===== config.mk =====
export PLATFORM = asap7
export DESIGN_NAME = pipe_carry_adder
export DESIGN_NICKNAME = d
export VERILOG_FILES = /design/src/rtl/pipe_carry_adder.sv
export SDC_FILE = /design/constraint.sdc
export NUM_CORES = 1
export LEC_CHECK = 0
export BUFFER_PORTS_ARGS = -buffer_cell BUFx3_ASAP7_75t_R
export CAP_MARGIN = 20
export CORE_ASPECT_RATIO = 0.7
export CORE_UTILIZATION = 40
export CORNER = BC
export CTS_CLUSTER_DIAMETER = 8
export DETAILED_ROUTE_END_ITERATION = 8
export GPL_ROUTABILITY_DRIVEN = 1
export SYNTH_ARGS = -nofsm -noshare
export SYNTH_HDL_FRONTEND = slang
export SYNTH_SLANG_ARGS = --single-unit

===== constraint.sdc =====
# times in ps, capacitances in fF
create_clock -name clk -period 350 [get_ports clk]
set_input_delay 70 -clock clk [delete_from_list [all_inputs] [get_ports clk]]
set_output_delay 70 -clock clk [all_outputs]
set_load 2 [all_outputs]

===== src/rtl/pipe_carry_adder.sv =====
// Pipelined ripple-carry add/sub: STAGES register slices, latency STAGES, one beat per clock.
// Global stall when out_valid && !out_ready; optional clamp via PIPE_CARRY_ADDER_SAT_EN.
module pipe_carry_adder #(
   parameter int WIDTH  = 16,
   parameter int STAGES = 4
) (
   input  logic             clk,
   input  logic             rst_n,
   input  logic             in_valid,
   output logic             in_ready,
   input  logic [WIDTH-1:0] a,
   input  logic [WIDTH-1:0] b,
   input  logic             cin,
   input  logic             sub,
`ifdef PIPE_CARRY_ADDER_SAT_EN
   input  logic             sat,
`endif
   output logic             out_valid,
   input  logic             out_ready,
   output logic [WIDTH-1:0] sum,
   output logic             cout,
   output logic             ovf
);

   localparam int SW = WIDTH / STAGES;
   localparam logic [WIDTH-1:0] SAT_POS = {1'b0, {(WIDTH-1){1'b1}}};
   localparam logic [WIDTH-1:0] SAT_NEG = {1'b1, {(WIDTH-1){1'b0}}};

   // a/b carry the not-yet-added upper slices, s accumulates finished lower slices
   typedef struct packed {
      logic             vld;
      logic             c;
      logic             sat;
      logic             ovf;
      logic [WIDTH-1:0] a;
      logic [WIDTH-1:0] b;
      logic [WIDTH-1:0] s;
   } stage_t;

   stage_t        stage_q [STAGES];
   stage_t        stage_d [STAGES];
   stage_t        src;
   stage_t        nxt;
   logic [SW:0]   slc;
   logic          stall;
   logic          sat_in;

`ifdef PIPE_CARRY_ADDER_SAT_EN
   assign sat_in = sat;
`else
   assign sat_in = 1'b0;
`endif

   assign stall    = stage_q[STAGES-1].vld && !out_ready;
   assign in_ready = !stall;

   always_comb begin
      stage_d = stage_q;
      src     = '0;
      nxt     = '0;
      slc     = '0;
      for (int k = 0; k < STAGES; k++) begin
         if (k == 0) begin
            src.vld = in_valid && in_ready;
            src.c   = sub ? 1'b1 : cin;
            src.sat = sat_in;
            src.ovf = 1'b0;
            src.a   = a;
            src.b   = sub ? ~b : b;
            src.s   = '0;
         end else begin
            src = stage_q[k-1];
         end
         slc = {1'b0, src.a[k*SW +: SW]} + {1'b0, src.b[k*SW +: SW]} + {{SW{1'b0}}, src.c};
         nxt = src;
         nxt.s[k*SW +: SW] = slc[SW-1:0];
         nxt.c = slc[SW];
         if (k == STAGES-1) begin
            nxt.ovf = (src.a[WIDTH-1] == src.b[WIDTH-1]) && (nxt.s[WIDTH-1] != src.a[WIDTH-1]);
            if (nxt.sat && nxt.ovf)
               nxt.s = src.a[WIDTH-1] ? SAT_NEG : SAT_POS;
         end
         // bubbles advance as invalid but leave data untouched so outputs hold
         if (!stall) begin
            stage_d[k].vld = src.vld;
            if (src.vld)
               stage_d[k] = nxt;
         end
      end
   end

   always_ff @(posedge clk or negedge rst_n) begin
      if (!rst_n) begin
         for (int k = 0; k < STAGES; k++)
            stage_q[k] <= '0;
      end else begin
         stage_q <= stage_d;
      end
   end

   assign out_valid = stage_q[STAGES-1].vld;
   assign sum       = stage_q[STAGES-1].s;
   assign cout      = stage_q[STAGES-1].c;
   assign ovf       = stage_q[STAGES-1].ovf;

endmodule


==> results of run 1 <==
state kept, by name, summed over array words and instances, names as in the netlist:
name	count
cout	1
nxt	9
src	13
sum	16
ovf	1
out_valid	1
stage_q	56
layout make-up:
| type | instances | area share, % |
|---|---|---|
| Clock buffer | 15 | 2.09 |
| Inverter | 41 | 2.37 |
| Clock inverter | 1 | 0.109 |
| Tie cell | 97 | 5.30 |
| Tap cell | 80 | 2.91 |
| Sequential cell | 97 | 45.9 |
| Timing Repair Buffer | 60 | 6.63 |
| Multi-Input combinational cell | 253 | 34.7 |
worst max-delay path, cell delays in order, from the launching register on:
cell	delay (ps)
DFFASRHQNx1_ASAP7_75t_R	51
NOR2x2_ASAP7_75t_R	26
INVx8_ASAP7_75t_R	15
BUFx3_ASAP7_75t_R	18
where the power goes:
part / leakage, nW / total (mW) / switching, mW / internal (mW)
clock: 1.38 / 0.246 / 0.130 / 0.116
sequential: 11.8 / 0.812 / 0.134 / 0.679
combinational: 27.0 / 0.807 / 0.392 / 0.415
total: 40.2 / 1.87 / 0.656 / 1.21
per-layer routing:
layer / track usage, % / share of wire, % / vias to the layer above
M6: 0 / 0 / 0
M7: 0 / 0 / -
M2: 15.3 / 46 / 2092
M4: 3.33 / 10 / 21
M5: 1.09 / 1.3 / 0
M3: 10.1 / 42 / 172
M1: - / - / 1475
synthesized netlist by cell type, types with 2 or more instances:
cell                     instances  area share (%)
AO21x1_ASAP7_75t_R              23             2.9
AOI211x1_ASAP7_75t_R             2            0.50
FAx1_ASAP7_75t_R                11             3.2
NOR2x1_ASAP7_75t_R              19             2.4
OAI21x1_ASAP7_75t_R              3            0.50
DFFASRHQNx1_ASAP7_75t_R         97              53
BUFx3_ASAP7_75t_R                6            0.75
NAND2x1_ASAP7_75t_R             39             4.9
AND3x1_ASAP7_75t_R               4            0.50
OR2x2_ASAP7_75t_R                5            0.63
BUFx2_ASAP7_75t_R               24             2.5
AND2x2_ASAP7_75t_R              35             4.4
INVx1_ASAP7_75t_R               40             2.5
BUFx4f_ASAP7_75t_R               2            0.34
MAJx2_ASAP7_75t_R                9             1.7
BUFx6f_ASAP7_75t_R               2            0.42
OA21x2_ASAP7_75t_R              37             5.4
NOR2x2_ASAP7_75t_R               2            0.42
XNOR2x2_ASAP7_75t_R             10             2.3
AOI21x1_ASAP7_75t_R             33             5.5
XOR2x2_ASAP7_75t_R              15             3.5
AND4x1_ASAP7_75t_R               2            0.29
path summary, 6_finish.rpt:
check | to | slack (ps) | cells after the start
max | in_ready | 114 | 3
max reg2reg | sum[15] | 130 | 8
min | stage_q[195] | 29 | 2
min in group asynchronous | sum[8] | 37 | 2
min reg2reg | stage_q[109] | 39 | 1
max in group asynchronous | stage_q[203] | 265 | 2
per-stage QoR:
| stage | hold WS (ps) | cell area [um^2] | worst slack (ps) | power, mW |
|---|---|---|---|---|
| 6_report | 29.4 | 80.1 | 114 | 1.87 |
| 2_1_floorplan | 37.5 | 73.7 | 80.1 | 1.55 |
| 3_3_place_gp | 39.3 | 78.3 | 85.7 | 1.63 |
| 3_5_place_dp | 39.2 | 78.3 | 84.5 | 1.64 |
| 4_1_cts | 29.2 | 80.1 | 114 | 1.88 |
| 5_1_grt | 26.6 | 80.1 | 105 | 1.95 |
logic make-up after synthesis:
logic type	Yosys count	synth area share, %
xor gates and xnor gates	25	5.77
and+or+nand+nor	108	14.0
adders and majority gates	20	4.93
DFF	97	52.9
buffers and inverters	76	7.13
AOI/OAI and AO/OA	100	15.3
other	1	0.0629
==> flow_results.org, run 1 <==
** Cells and area
- Total Nets Final :: 608
- At the end of the flow the core is filled with cells to 47.2%.
- Counting the fill cells in the layout gives 860.
- Sequential standard cell area :: 36.8 um^2
- Layout cell share with drive strength beyond 1 :: 34.0%
- Area of combinational cells with multiple inputs :: 27.8 um^2
- Synth-to-layout area growth :: 15.2%
- Most frequent cells in the layout :: DFFASRHQNx1_ASAP7_75t_R (97), TIEHIx1_ASAP7_75t_R (97), BUFx3_ASAP7_75t_R (59)
- The finished layout holds 644 standard cells, fillers aside.
- Antenna diode count :: 0

** Pwr
- Total power per unit cell area :: 23300 nW/um^2
- Across the VDD grid, the largest voltage drop is 7.54 mV.
- Static leakage :: 40.2 nW

** Timing
- Setup repair after global routing left no endpoint under its margin.
- Setup violations remaining at the end of the flow were counted as 0.
- Number of hold violations in the final report :: 0
- For the final database, setup skew stands at 3.29 ps.
- For the pin with the worst max-slew slack, the measured transition is 164 ps.
- Headroom to the max-slew limit came out at 48.8%.
- Fmax :: 4230 MHz
- The number of slew-limit violations in the final report was 0.
- After layout, the worst path uses 67.5% of the clock period.
- Setup total negative slack :: 0 ps
- Final worst path period need :: 236 ps

** Synthesis
- In this run the cell area of the synthesized design comes to 69.5 um^2.
- Sequential area share after synthesis :: 52.9%
- Warnings from Yosys :: 1
- Dividing the synthesized area by the synthesized cell count gives 0.163 um^2.
- Total of flip-flops plus latches after synthesis :: 97
- Synth Flop Type :: DFFASRHQNx1_ASAP7_75t_R
- Async S/R FF share, synth :: 100%
- Synthesis produced a netlist whose cell count is 427.
- Number of distinct standard cells referenced by the synthesized netlist :: 29

** CTS
- CTS clock-pin slew for the worst setup and hold paths :: 21 ps
- Gates resized during post-CTS repair numbered 0.
- CTS built an H-tree with a depth of 3.
- Maximum root-to-sink buffer count :: 2
- Clock sinks :: 97
- Setup bufs post-CTS :: 0
- TritonCTS clock tree :: done
- Clock root buffer :: BUFx4_ASAP7_75t_R
- Hold repair after CTS inserted 0 buffers.
- In this run, CTS created clock tree buffers numbering 9.
- Latest clock arrival within the worst-skew pair :: 50 ps

** Drt
- The first TritonRoute pass finished after 2 iterations.
- After the first detailed-routing iteration, the DRC count stood at 71.
- M3 wire length :: 431 um
- The routed layout has 3760 vias.
- Final routed wire length divided by cell count :: 1.60 um
- Summed over all layers, the routed wires come to 1030 um.
- After detailed routing, the number of remaining DRC violations is 0.
- Once detail routing completed, the nets flagged for antenna violations numbered 0.
- Vias per inst :: 5.84
- Total M4 wirelength after detailed routing :: 103 um
- In the final routing, the length of wire on M2 measures 478 um.

** Setup path
- The most critical setup path has its startpoint at out_valid.
- Reg2reg start :: nxt[28]
- Worst-path maximum fanout :: 10
- Type of element capturing the critical path :: output pin
- For the worst setup path, the data arrival time is 166 ps.
- STA classifies the critical path startpoint as a flip-flop.
- Required arrival time at the worst endpoint :: 280 ps
- Category of the critical setup timing path :: flip-flop to output pin

** Global routing
- Total overflow reported by the global router :: 0
- Maximum number of pins on one net before global-route repair :: 98
- GRT Util Overall :: 6.01%
- Vias in the first global route :: 3682
- The first global-routing pass estimated 1780 um of wire.

** Placement
- DPL Wire Length :: 776 um
- Port-buffer cells :: 57
- Once placement completed, the tool counted placed cells totaling 628.
- The congestion estimate from routability-driven global placement came to 0.526.

** Run status
- The flow ran to the end, and the final reports show no timing, DRC or antenna violations.

** Floorplan
- The total area inside the core boundary comes to 170 um^2.
- The initial utilization of the core area, before any placement, comes to 41.0%.
- The die is 17.8 um wide.
- Die height :: 13.0 um
- In this run the core area contains 40 standard-cell rows.
- Die Footprint :: 231 um^2
- In this run the count of I/O pins placed on the die edge is 58.

** Job
- Max capacitance violation total :: 0

** Hold path
- The startpoint identified for the worst hold timing path is a[7].
- The worst hold path belongs to the class primary input to flip-flop.
No activity file was read; power rests on OpenSTA's default activity.
==> run 2: changes to the inputs <==
--- a/config.mk
+++ b/config.mk
@@ -5,6 +5,7 @@
 export SDC_FILE = /design/constraint.sdc
 export NUM_CORES = 1
 export LEC_CHECK = 0
+export ABC_AREA = 1
 export BUFFER_PORTS_ARGS = -buffer_cell BUFx3_ASAP7_75t_R
 export CAP_MARGIN = 20
 export CORE_ASPECT_RATIO = 0.7
==> constraint.sdc (replaced) <==
# times in ps, capacitances in fF
create_clock -name clk -period 240 [get_ports clk]
set_input_delay 48 -clock clk [delete_from_list [all_inputs] [get_ports clk]]
set_output_delay 48 -clock clk [all_outputs]
set_load 2 [all_outputs]
==> flow_results.org, run 2 <==
** Cells and area
- The sequential cell area is 36.8 um^2 (unchanged).
- Counting flops per register, the top entry is stage_q.
- Area of combinational cells with multiple inputs :: 26.6 um^2 (-4.1%)
- Antenna diode count :: 0 (unchanged)
- The area growth from synthesis to layout is 15.8%.
- The fraction of layout instances using a drive strength above 1 was 22.5% (-12 points).
- Total Nets Final :: 640 (+5.3%)
- Number of non-filler instances in the completed layout :: 676 (+5.0%)
- Number of inserted filler cells in the final layout :: 891 (+3.6%)
- The library cells used most frequently in the layout, excluding fill and tap cells, are DFFASRHQNx1_ASAP7_75t_R (97), TIEHIx1_ASAP7_75t_R (97), AO21x1_ASAP7_75t_R (83).
- Max FFs per register :: 56 (unchanged)

** Global routing
- The global-route total usage across every layer came to 6.32% (+0.31 points).
- Vias in the first global route :: 3730 (+1.3%)
- Maximum number of pins on one net before global-route repair :: 49 (-50%)
- Global-route wire length before repair :: 1870 um (+4.9%)
- Total overflow reported by the global router :: 0 (unchanged)

** Placement
- Final weighted congestion in routability-driven placement :: 0.518 (-1.5%)
- The total placed cells including tap cells is 659 (+4.9%).
- The post-detailed-placement half-perimeter wirelength came to 869 um (+12%).
- The count of port buffers added during placement was 57 (unchanged).
- Setup Slack @ Placement :: 37.6 ps (-46.9 ps)

** Synthesis
- The proportion of netlist area held by the largest area contributor came to 52.7% (-0.18 points).
- The largest total area in the synthesized netlist belongs to DFFASRHQNx1_ASAP7_75t_R.
- The register area share after synthesis was 52.7% (-0.18 points).
- The flip-flop and latch count after synthesis is 97 (unchanged).
- The post-synthesis cell count was 453 (+6.1%).
- Synth Flop Type :: DFFASRHQNx1_ASAP7_75t_R
- Most used standard cells in the synthesized netlist :: DFFASRHQNx1_ASAP7_75t_R (97), AO21x1_ASAP7_75t_R (83), NOR2x1_ASAP7_75t_R (70)
- The number of distinct library cells after synthesis was 32 (+10%).
- The fraction of synthesis flops using an asynchronous set or reset pin came to 100% (unchanged).
- The cell area after synthesis came to 69.8 um^2 (+0.34%).
- The synthesized area divided by synthesized cell count is 0.154 um^2 (-5.4%).
- Area contributors post-synth :: DFFASRHQNx1_ASAP7_75t_R (53%), AO21x1_ASAP7_75t_R (10%), NOR2x1_ASAP7_75t_R (8.8%), XOR2x2_ASAP7_75t_R (4.8%), INVx1_ASAP7_75t_R (3.9%)
- Warnings from Yosys :: 1 (unchanged)
- DFFASRHQNx1_ASAP7_75t_R is the most common cell in the netlist.

** Setup path
- Cell breakdown of the critical path :: NOR2x2 > INVx3 > BUFx3
- The cell family contributing the most delay on the critical path is flip-flops.
- Category of the critical setup timing path :: flip-flop to output pin
- The critical path buffer and inverter count is 2 (unchanged).
- Required arrival time at the worst endpoint :: 192 ps (-88 ps)
- Stages on the worst setup path :: 3 (unchanged)
- STA classifies the critical path endpoint as an output pin.
- Slack of the worst reg-to-reg path :: 36 ps (-94 ps)
- The critical path arrival was 165 ps (about the same).
- Worst-path maximum fanout :: 12 (+2)
- Peak per-stage delay on the critical path :: 50 ps (about the same)
- For this design, the slowest cell found on the critical path is DFFASRHQNx1_ASAP7_75t_R.
- Worst reg-to-reg path cell count :: 7 (-1)
- Critical Path Source Type :: flip-flop

** Run status
- Status :: complete, no violations

** CTS
- TritonCTS built the clock tree.
- The total number of H-tree levels came to 3 (unchanged).
- Clock sinks :: 97 (unchanged)
- Clock root buffer :: BUFx4_ASAP7_75t_R
- Number of buffers added by the clock tree synthesis step :: 9 (unchanged)
- Count of instances resized after the clock tree is built :: 0 (unchanged)
- The clock insertion delay at the later pin of the skew report was 49 ps (about the same).
- CTS clock-pin slew for the worst setup and hold paths :: 20 ps (about the same)
- Maximum root-to-sink buffer count :: 2 (unchanged)

** Pwr
- The static leakage is 36.0 nW (-11%).
- Highest ir drop seen on vdd :: 9.52 mV (+26%)
- The power density relative to cell area came to 33200 nW/um^2 (+43%).

** Floorplan
- The number of cell rows came to 40 (unchanged).
- Total core area :: 170 um^2 (unchanged)
- Starting density of the core :: 41.1% (+0.14 points)
- Die Footprint :: 232 um^2 (+0.28%)
- The number of I/O pins is 58 (unchanged).
- The chip width was 17.8 um (+0.15%).
- The vertical die dimension is 13.0 um (+0.14%).

** Timing
- Slew headroom :: 73.2% (+24 points)
- Number of hold violations in the final report :: 0 (unchanged)
- The total negative slack is 0 ps (unchanged).
- The worst path setup slack after routing is 27.2 ps (-86.5 ps).
- Of the available clock period, the critical path in the final layout requires 88.6%.
- Worst-margin pin slew :: 85.7 ps (-78.2 ps)
- The clock tree skew after final layout was 3.16 ps (-0.124 ps).
- The final hold slack came to 10.8 ps (-18.6 ps).
- RSZ-0062 raised after global routing :: false
- Based on the critical path, the design can be clocked at up to 4700 MHz.
- The number of slew-limit violations in the final report came to 0 (unchanged).
- The final number of setup-violating endpoints is 0 (unchanged).
- Final worst path period need :: 213 ps

** Drt
- The mean number of vias per cell came to 5.99 (+2.6%).
- The number of detailed-routing iterations run before antenna repair is 3 (+1).
- The total wire length was 1140 um (+11%).
- The routed length per placed instance is 1.69 um (+6.0%).
- Drt drc :: 0 (unchanged)
- DRC marker count from the first detailed-route iteration :: 91 (+28%)
- The remaining number of nets flagged by the antenna check after routing is 0 (unchanged).
- Via total after detailed routing :: 4048 (+7.7%)

** Hold path
- Min-delay worst type :: primary input to flip-flop
- Cell depth of the worst min-delay path :: 2 (unchanged)

** Job
- Max capacitance violation total :: 0 (unchanged)
==> run 2: cell count changes after synthesis, sizes merged, moves of 4 or more <==
cell / previous run / this run
XNOR2: 10 / 3
NAND2: 40 / 8
XOR2: 15 / 23
AND2: 36 / 3
OR2: 5 / 1
OA21: 37 / 7
AND3: 4 / 11
AOI21: 33 / 3
MAJ: 9 / 2
INV: 41 / 67
NOR2: 21 / 74
AO21: 23 / 89
OAI21: 3 / 14
==> run 2: layout make-up <==
cell class                      count  area share, %
Tie cell                           97           5.25
Timing Repair Buffer               66           7.27
Clock inverter                      1         0.0902
Multi-Input combinational cell    253           33.0
Inverter                           67           3.83
Clock buffer                       15           2.20
Sequential cell                    97           45.5
Tap cell                           80           2.89
==> run 2: cell families (layout without fill, tap and decap cells) <==
logic type | Yosys count | after routing | synth area share [%]
AOI/OAI and AO/OA | 117 | 117 | 15.9
buffers and inverters | 102 | 149 | 9.07
adders and majority gates | 13 | 13 | 3.59
and+or+nand+nor | 97 | 97 | 12.6
xor gates and xnor gates | 26 | 26 | 6.04
other | 1 | 97 | 0.0627
DFF | 97 | 97 | 52.7
==> run 2: final timing paths <==
check / startpoint / endpoint
setup reg to reg: src[50] / sum[15]
setup / recovery: out_valid / in_ready
min in group asynchronous: rst_n / sum[6]
max in group asynchronous: rst_n / stage_q[194]
hold reg to reg: stage_q[133] / nxt[29]
hold / removal: a[6] / stage_q[194]
==> run 2: layer usage <==
| layer | part of all wire (%) | wire (um) | up-vias | track usage [%] |
|---|---|---|---|---|
| M4 | 8.7 | 99 | 28 | 2.92 |
| M3 | 44 | 502 | 178 | 11.0 |
| M5 | 1.7 | 20 | 0 | 1.39 |
| M7 | 0 | 0 | - | 0 |
| M1 | - | - | 1547 | - |
| M6 | 0 | 0 | 0 | 0 |
| M2 | 46 | 522 | 2295 | 16.1 |
==> run 2: per-stage QoR <==
stage	cell area [um^2]	utilization, %	power (mW)
CTS	80.7	47.6	2.71
global route	80.8	47.6	2.79
finish	80.8	47.6	2.68
floorplan	74.0	-	2.19
detailed placement	78.9	46.5	2.34
global placement	78.9	46.5	2.33
==> run 2: where the power goes <==
group	switching [mW]	internal [mW]	total (mW)	leakage (nW)
clock network	0.191	0.182	0.373	1.47
logic	0.611	0.579	1.19	23.5
registers	0.197	0.924	1.12	11.0
==> run 2: timing repair <==
action                     4_1_cts  5_1_grt
setup buffers                    0        0
hold buffers                     0        1
hold endpoints to repair         0        2
setup endpoints to repair        0        0
==> run 3: changes to the inputs <==
==> constraint.sdc (replaced) <==
# times in ps, capacitances in fF
create_clock -name clk -period 228 [get_ports clk]
set_input_delay 45.6 -clock clk [delete_from_list [all_inputs] [get_ports clk]]
set_output_delay 45.6 -clock clk [all_outputs]
set_load 2 [all_outputs]
==> flow_results.org, run 3 (synthesis gave the netlist of run 2 again) <==
** Run status
- Status :: complete, no violations

** Drt
- DRC marker count from the first detailed-route iteration :: 72 (-21%)
- The post-detailed-route DRC marker count is 0 (unchanged).
- Final routed wire length divided by cell count :: 1.71 um (+1.2%)
- The mean number of vias per cell was 6.00 (+0.12%).
- The number of detailed-routing iterations run before antenna repair was 4 (+1).
- Via total after detailed routing :: 4047 (-0.025%)
- DRT antenna net count :: 0 (unchanged)
- Sum of routed wire length over all layers :: 1160 um (+1.0%)

** Timing
- Derived from the worst setup path, the maximum achievable clock frequency is 4630 MHz.
- Number of hold violations in the final report :: 0 (unchanged)
- Final clock period utilization by the worst path :: 94.7%
- The relative slew slack came to 72.9% (-0.35 points).
- The final hold slack is 6.84 ps (-3.93 ps).
- Setup repair after global routing left no endpoint under its margin.
- The total negative slack came to 0 ps (unchanged).
- Final worst path period need :: 216 ps
- The number of slew-limit violations in the final report is 0 (unchanged).
- Finish-stage setup viols :: 0 (unchanged)
- Fin Clk Skew :: 4.16 ps (+0.995 ps)
- The slew of the pin with the lowest slew margin was 86.9 ps (+1.13 ps).
- PnR worst setup slack :: 12.2 ps (-15.1 ps)

** Placement
- The weighted congestion at the end of routability-driven global placement was 0.528 (+1.9%).
- The count of port buffers added during placement came to 57 (unchanged).
- The placement-stage cell area was 78.8 um^2 (-0.11%).
- The total placed cells including tap cells is 658 (-0.15%).
- DPL Wire Length :: 863 um (-0.70%)
- Setup Slack @ Placement :: 26.3 ps (-11.3 ps)

** Global routing
- GRT Util Overall :: 6.44% (+0.12 points)
- The number of global-route vias before repair is 3795 (+1.7%).
- The global-route wire length before repair came to 1910 um (+2.2%).
- Total overflow reported by the global router :: 0 (unchanged)
- The largest net degree at the start of global routing came to 46 (-6.1%).

** Floorplan
- The area of the placeable core came to 170 um^2 (unchanged).
- Die Footprint :: 232 um^2 (unchanged)
- Die outline width :: 17.8 um (unchanged)
- The number of cell rows came to 40 (unchanged).
- The vertical die dimension was 13.0 um (unchanged).
- The effective utilization at floorplan came to 41.1% (unchanged).
- The number of I/O pins was 58 (unchanged).

** CTS
- The number of clock sinks was 97 (unchanged).
- The clock-pin slew of the registers on the worst-case setup and hold paths was 22 ps (+2 ps).
- Number of buffers added by the clock tree synthesis step :: 9 (unchanged)
- The total number of H-tree levels is 3 (unchanged).
- Maximum root-to-sink buffer count :: 2 (unchanged)
- Latest clock arrival within the worst-skew pair :: 50 ps (about the same)
- TritonCTS built the clock tree.
- Clock root buffer :: BUFx4_ASAP7_75t_R

** Cells and area
- Most frequent cells in the layout :: DFFASRHQNx1_ASAP7_75t_R (97), TIEHIx1_ASAP7_75t_R (97), AO21x1_ASAP7_75t_R (83)
- The share of the core filled with cells in the final layout was 47.3% (-0.26 points).
- Number of inserted filler cells in the final layout :: 920 (+3.3%)
- The post-route non-filler standard cell count was 675 (-0.15%).
- The area of all placed cells without fillers came to 80.4 um^2 (-0.54%).
- Counting flops per register, the top entry is stage_q.
- The final layout net count is 640 (unchanged).
- Synth-to-layout area growth :: 15.2%
- The number of diodes came to 0 (unchanged).
- The fraction of layout instances using a drive strength above 1 came to 22.4% (-0.13 points).
- The flip-flop count of the largest register, all copies and words added was 56 (unchanged).

** Pwr
- The power density relative to cell area was 34400 nW/um^2 (+3.5%).
- The post-route total power came to 2.76 mW (+3.0%).
- Highest ir drop seen on vdd :: 8.87 mV (-6.8%)
- The static leakage came to 35.5 nW (-1.2%).

** Setup path
- Worst-path maximum fanout :: 23 (+11)
- Cell breakdown of the critical path :: NOR2x2 > INVx3 > BUFx4f > BUFx3
- Cell type group with the largest total delay on the critical path :: buffers and inverters
- STA classifies the critical path startpoint as a flip-flop.
- Required arrival time at the worst endpoint :: 182 ps (-10 ps)
- Buf+Inv Stages, Crit Path :: 3 (+1)
- Type of element capturing the critical path :: output pin
- The critical path is of the flip-flop to output pin type.
- CP Data Arrival Time :: 170 ps (+6 ps)
- The maximum single-stage delay on the critical path came to 52 ps (+2 ps).
- Library cell contributing the largest single delay on the critical path :: DFFASRHQNx1_ASAP7_75t_R

** Job
- Max capacitance violation total :: 0 (unchanged)

** Hold path
- The tightest min-delay check is of the primary input to flip-flop type.
==> run 3: repair_timing <==
item / 4_1_cts / 5_1_grt
setup endpoints to repair: 1 / 0
hold buffers: 0 / 1
gates resized for setup: 1 / 0
setup buffers: 1 / 0
endpoints found under the hold margin: 0 / 3
==> run 3: where the power goes <==
group / total, mW / internal (mW) / leakage, nW / switching (mW)
logic: 1.25 / 0.609 / 23.5 / 0.645
clock network: 0.332 / 0.113 / 1.01 / 0.219
registers: 1.18 / 0.972 / 11.0 / 0.206
total: 2.76 / 1.69 / 35.5 / 1.07
==> run 3: worst paths after layout <==
kind / end / startpoint / cells after the start / slack, ps
setup / recovery: in_ready / out_valid / 4 / 12
hold / removal: stage_q[195] / a[7] / 2 / 7
setup reg to reg: sum[15] / src[50] / 7 / 22
hold reg to reg: nxt[29] / stage_q[133] / 1 / 37
max in group asynchronous: src[50] / rst_n / 3 / 140
min in group asynchronous: sum[12] / rst_n / 2 / 9
==> run 3: layout make-up <==
type                    count  area (um^2)  share of cell area (%)
clock inverters             5        0.394                   0.490
inverters                  67         3.09                    3.85
tie cells                  97         4.24                    5.28
well taps                  80         2.33                    2.90
flip-flops and latches     97         36.8                    45.8
multi-input cells         253         26.6                    33.1
repair buffers             66         5.90                    7.35
clock buffers              10        0.991                    1.23
==> run 3: routing by layer <==
metal,wire length [um],global-route usage [%]
M6,0,0
M2,533,16.5
M5,24,1.23
M7,0,0
M3,503,11.4
M4,94,2.75
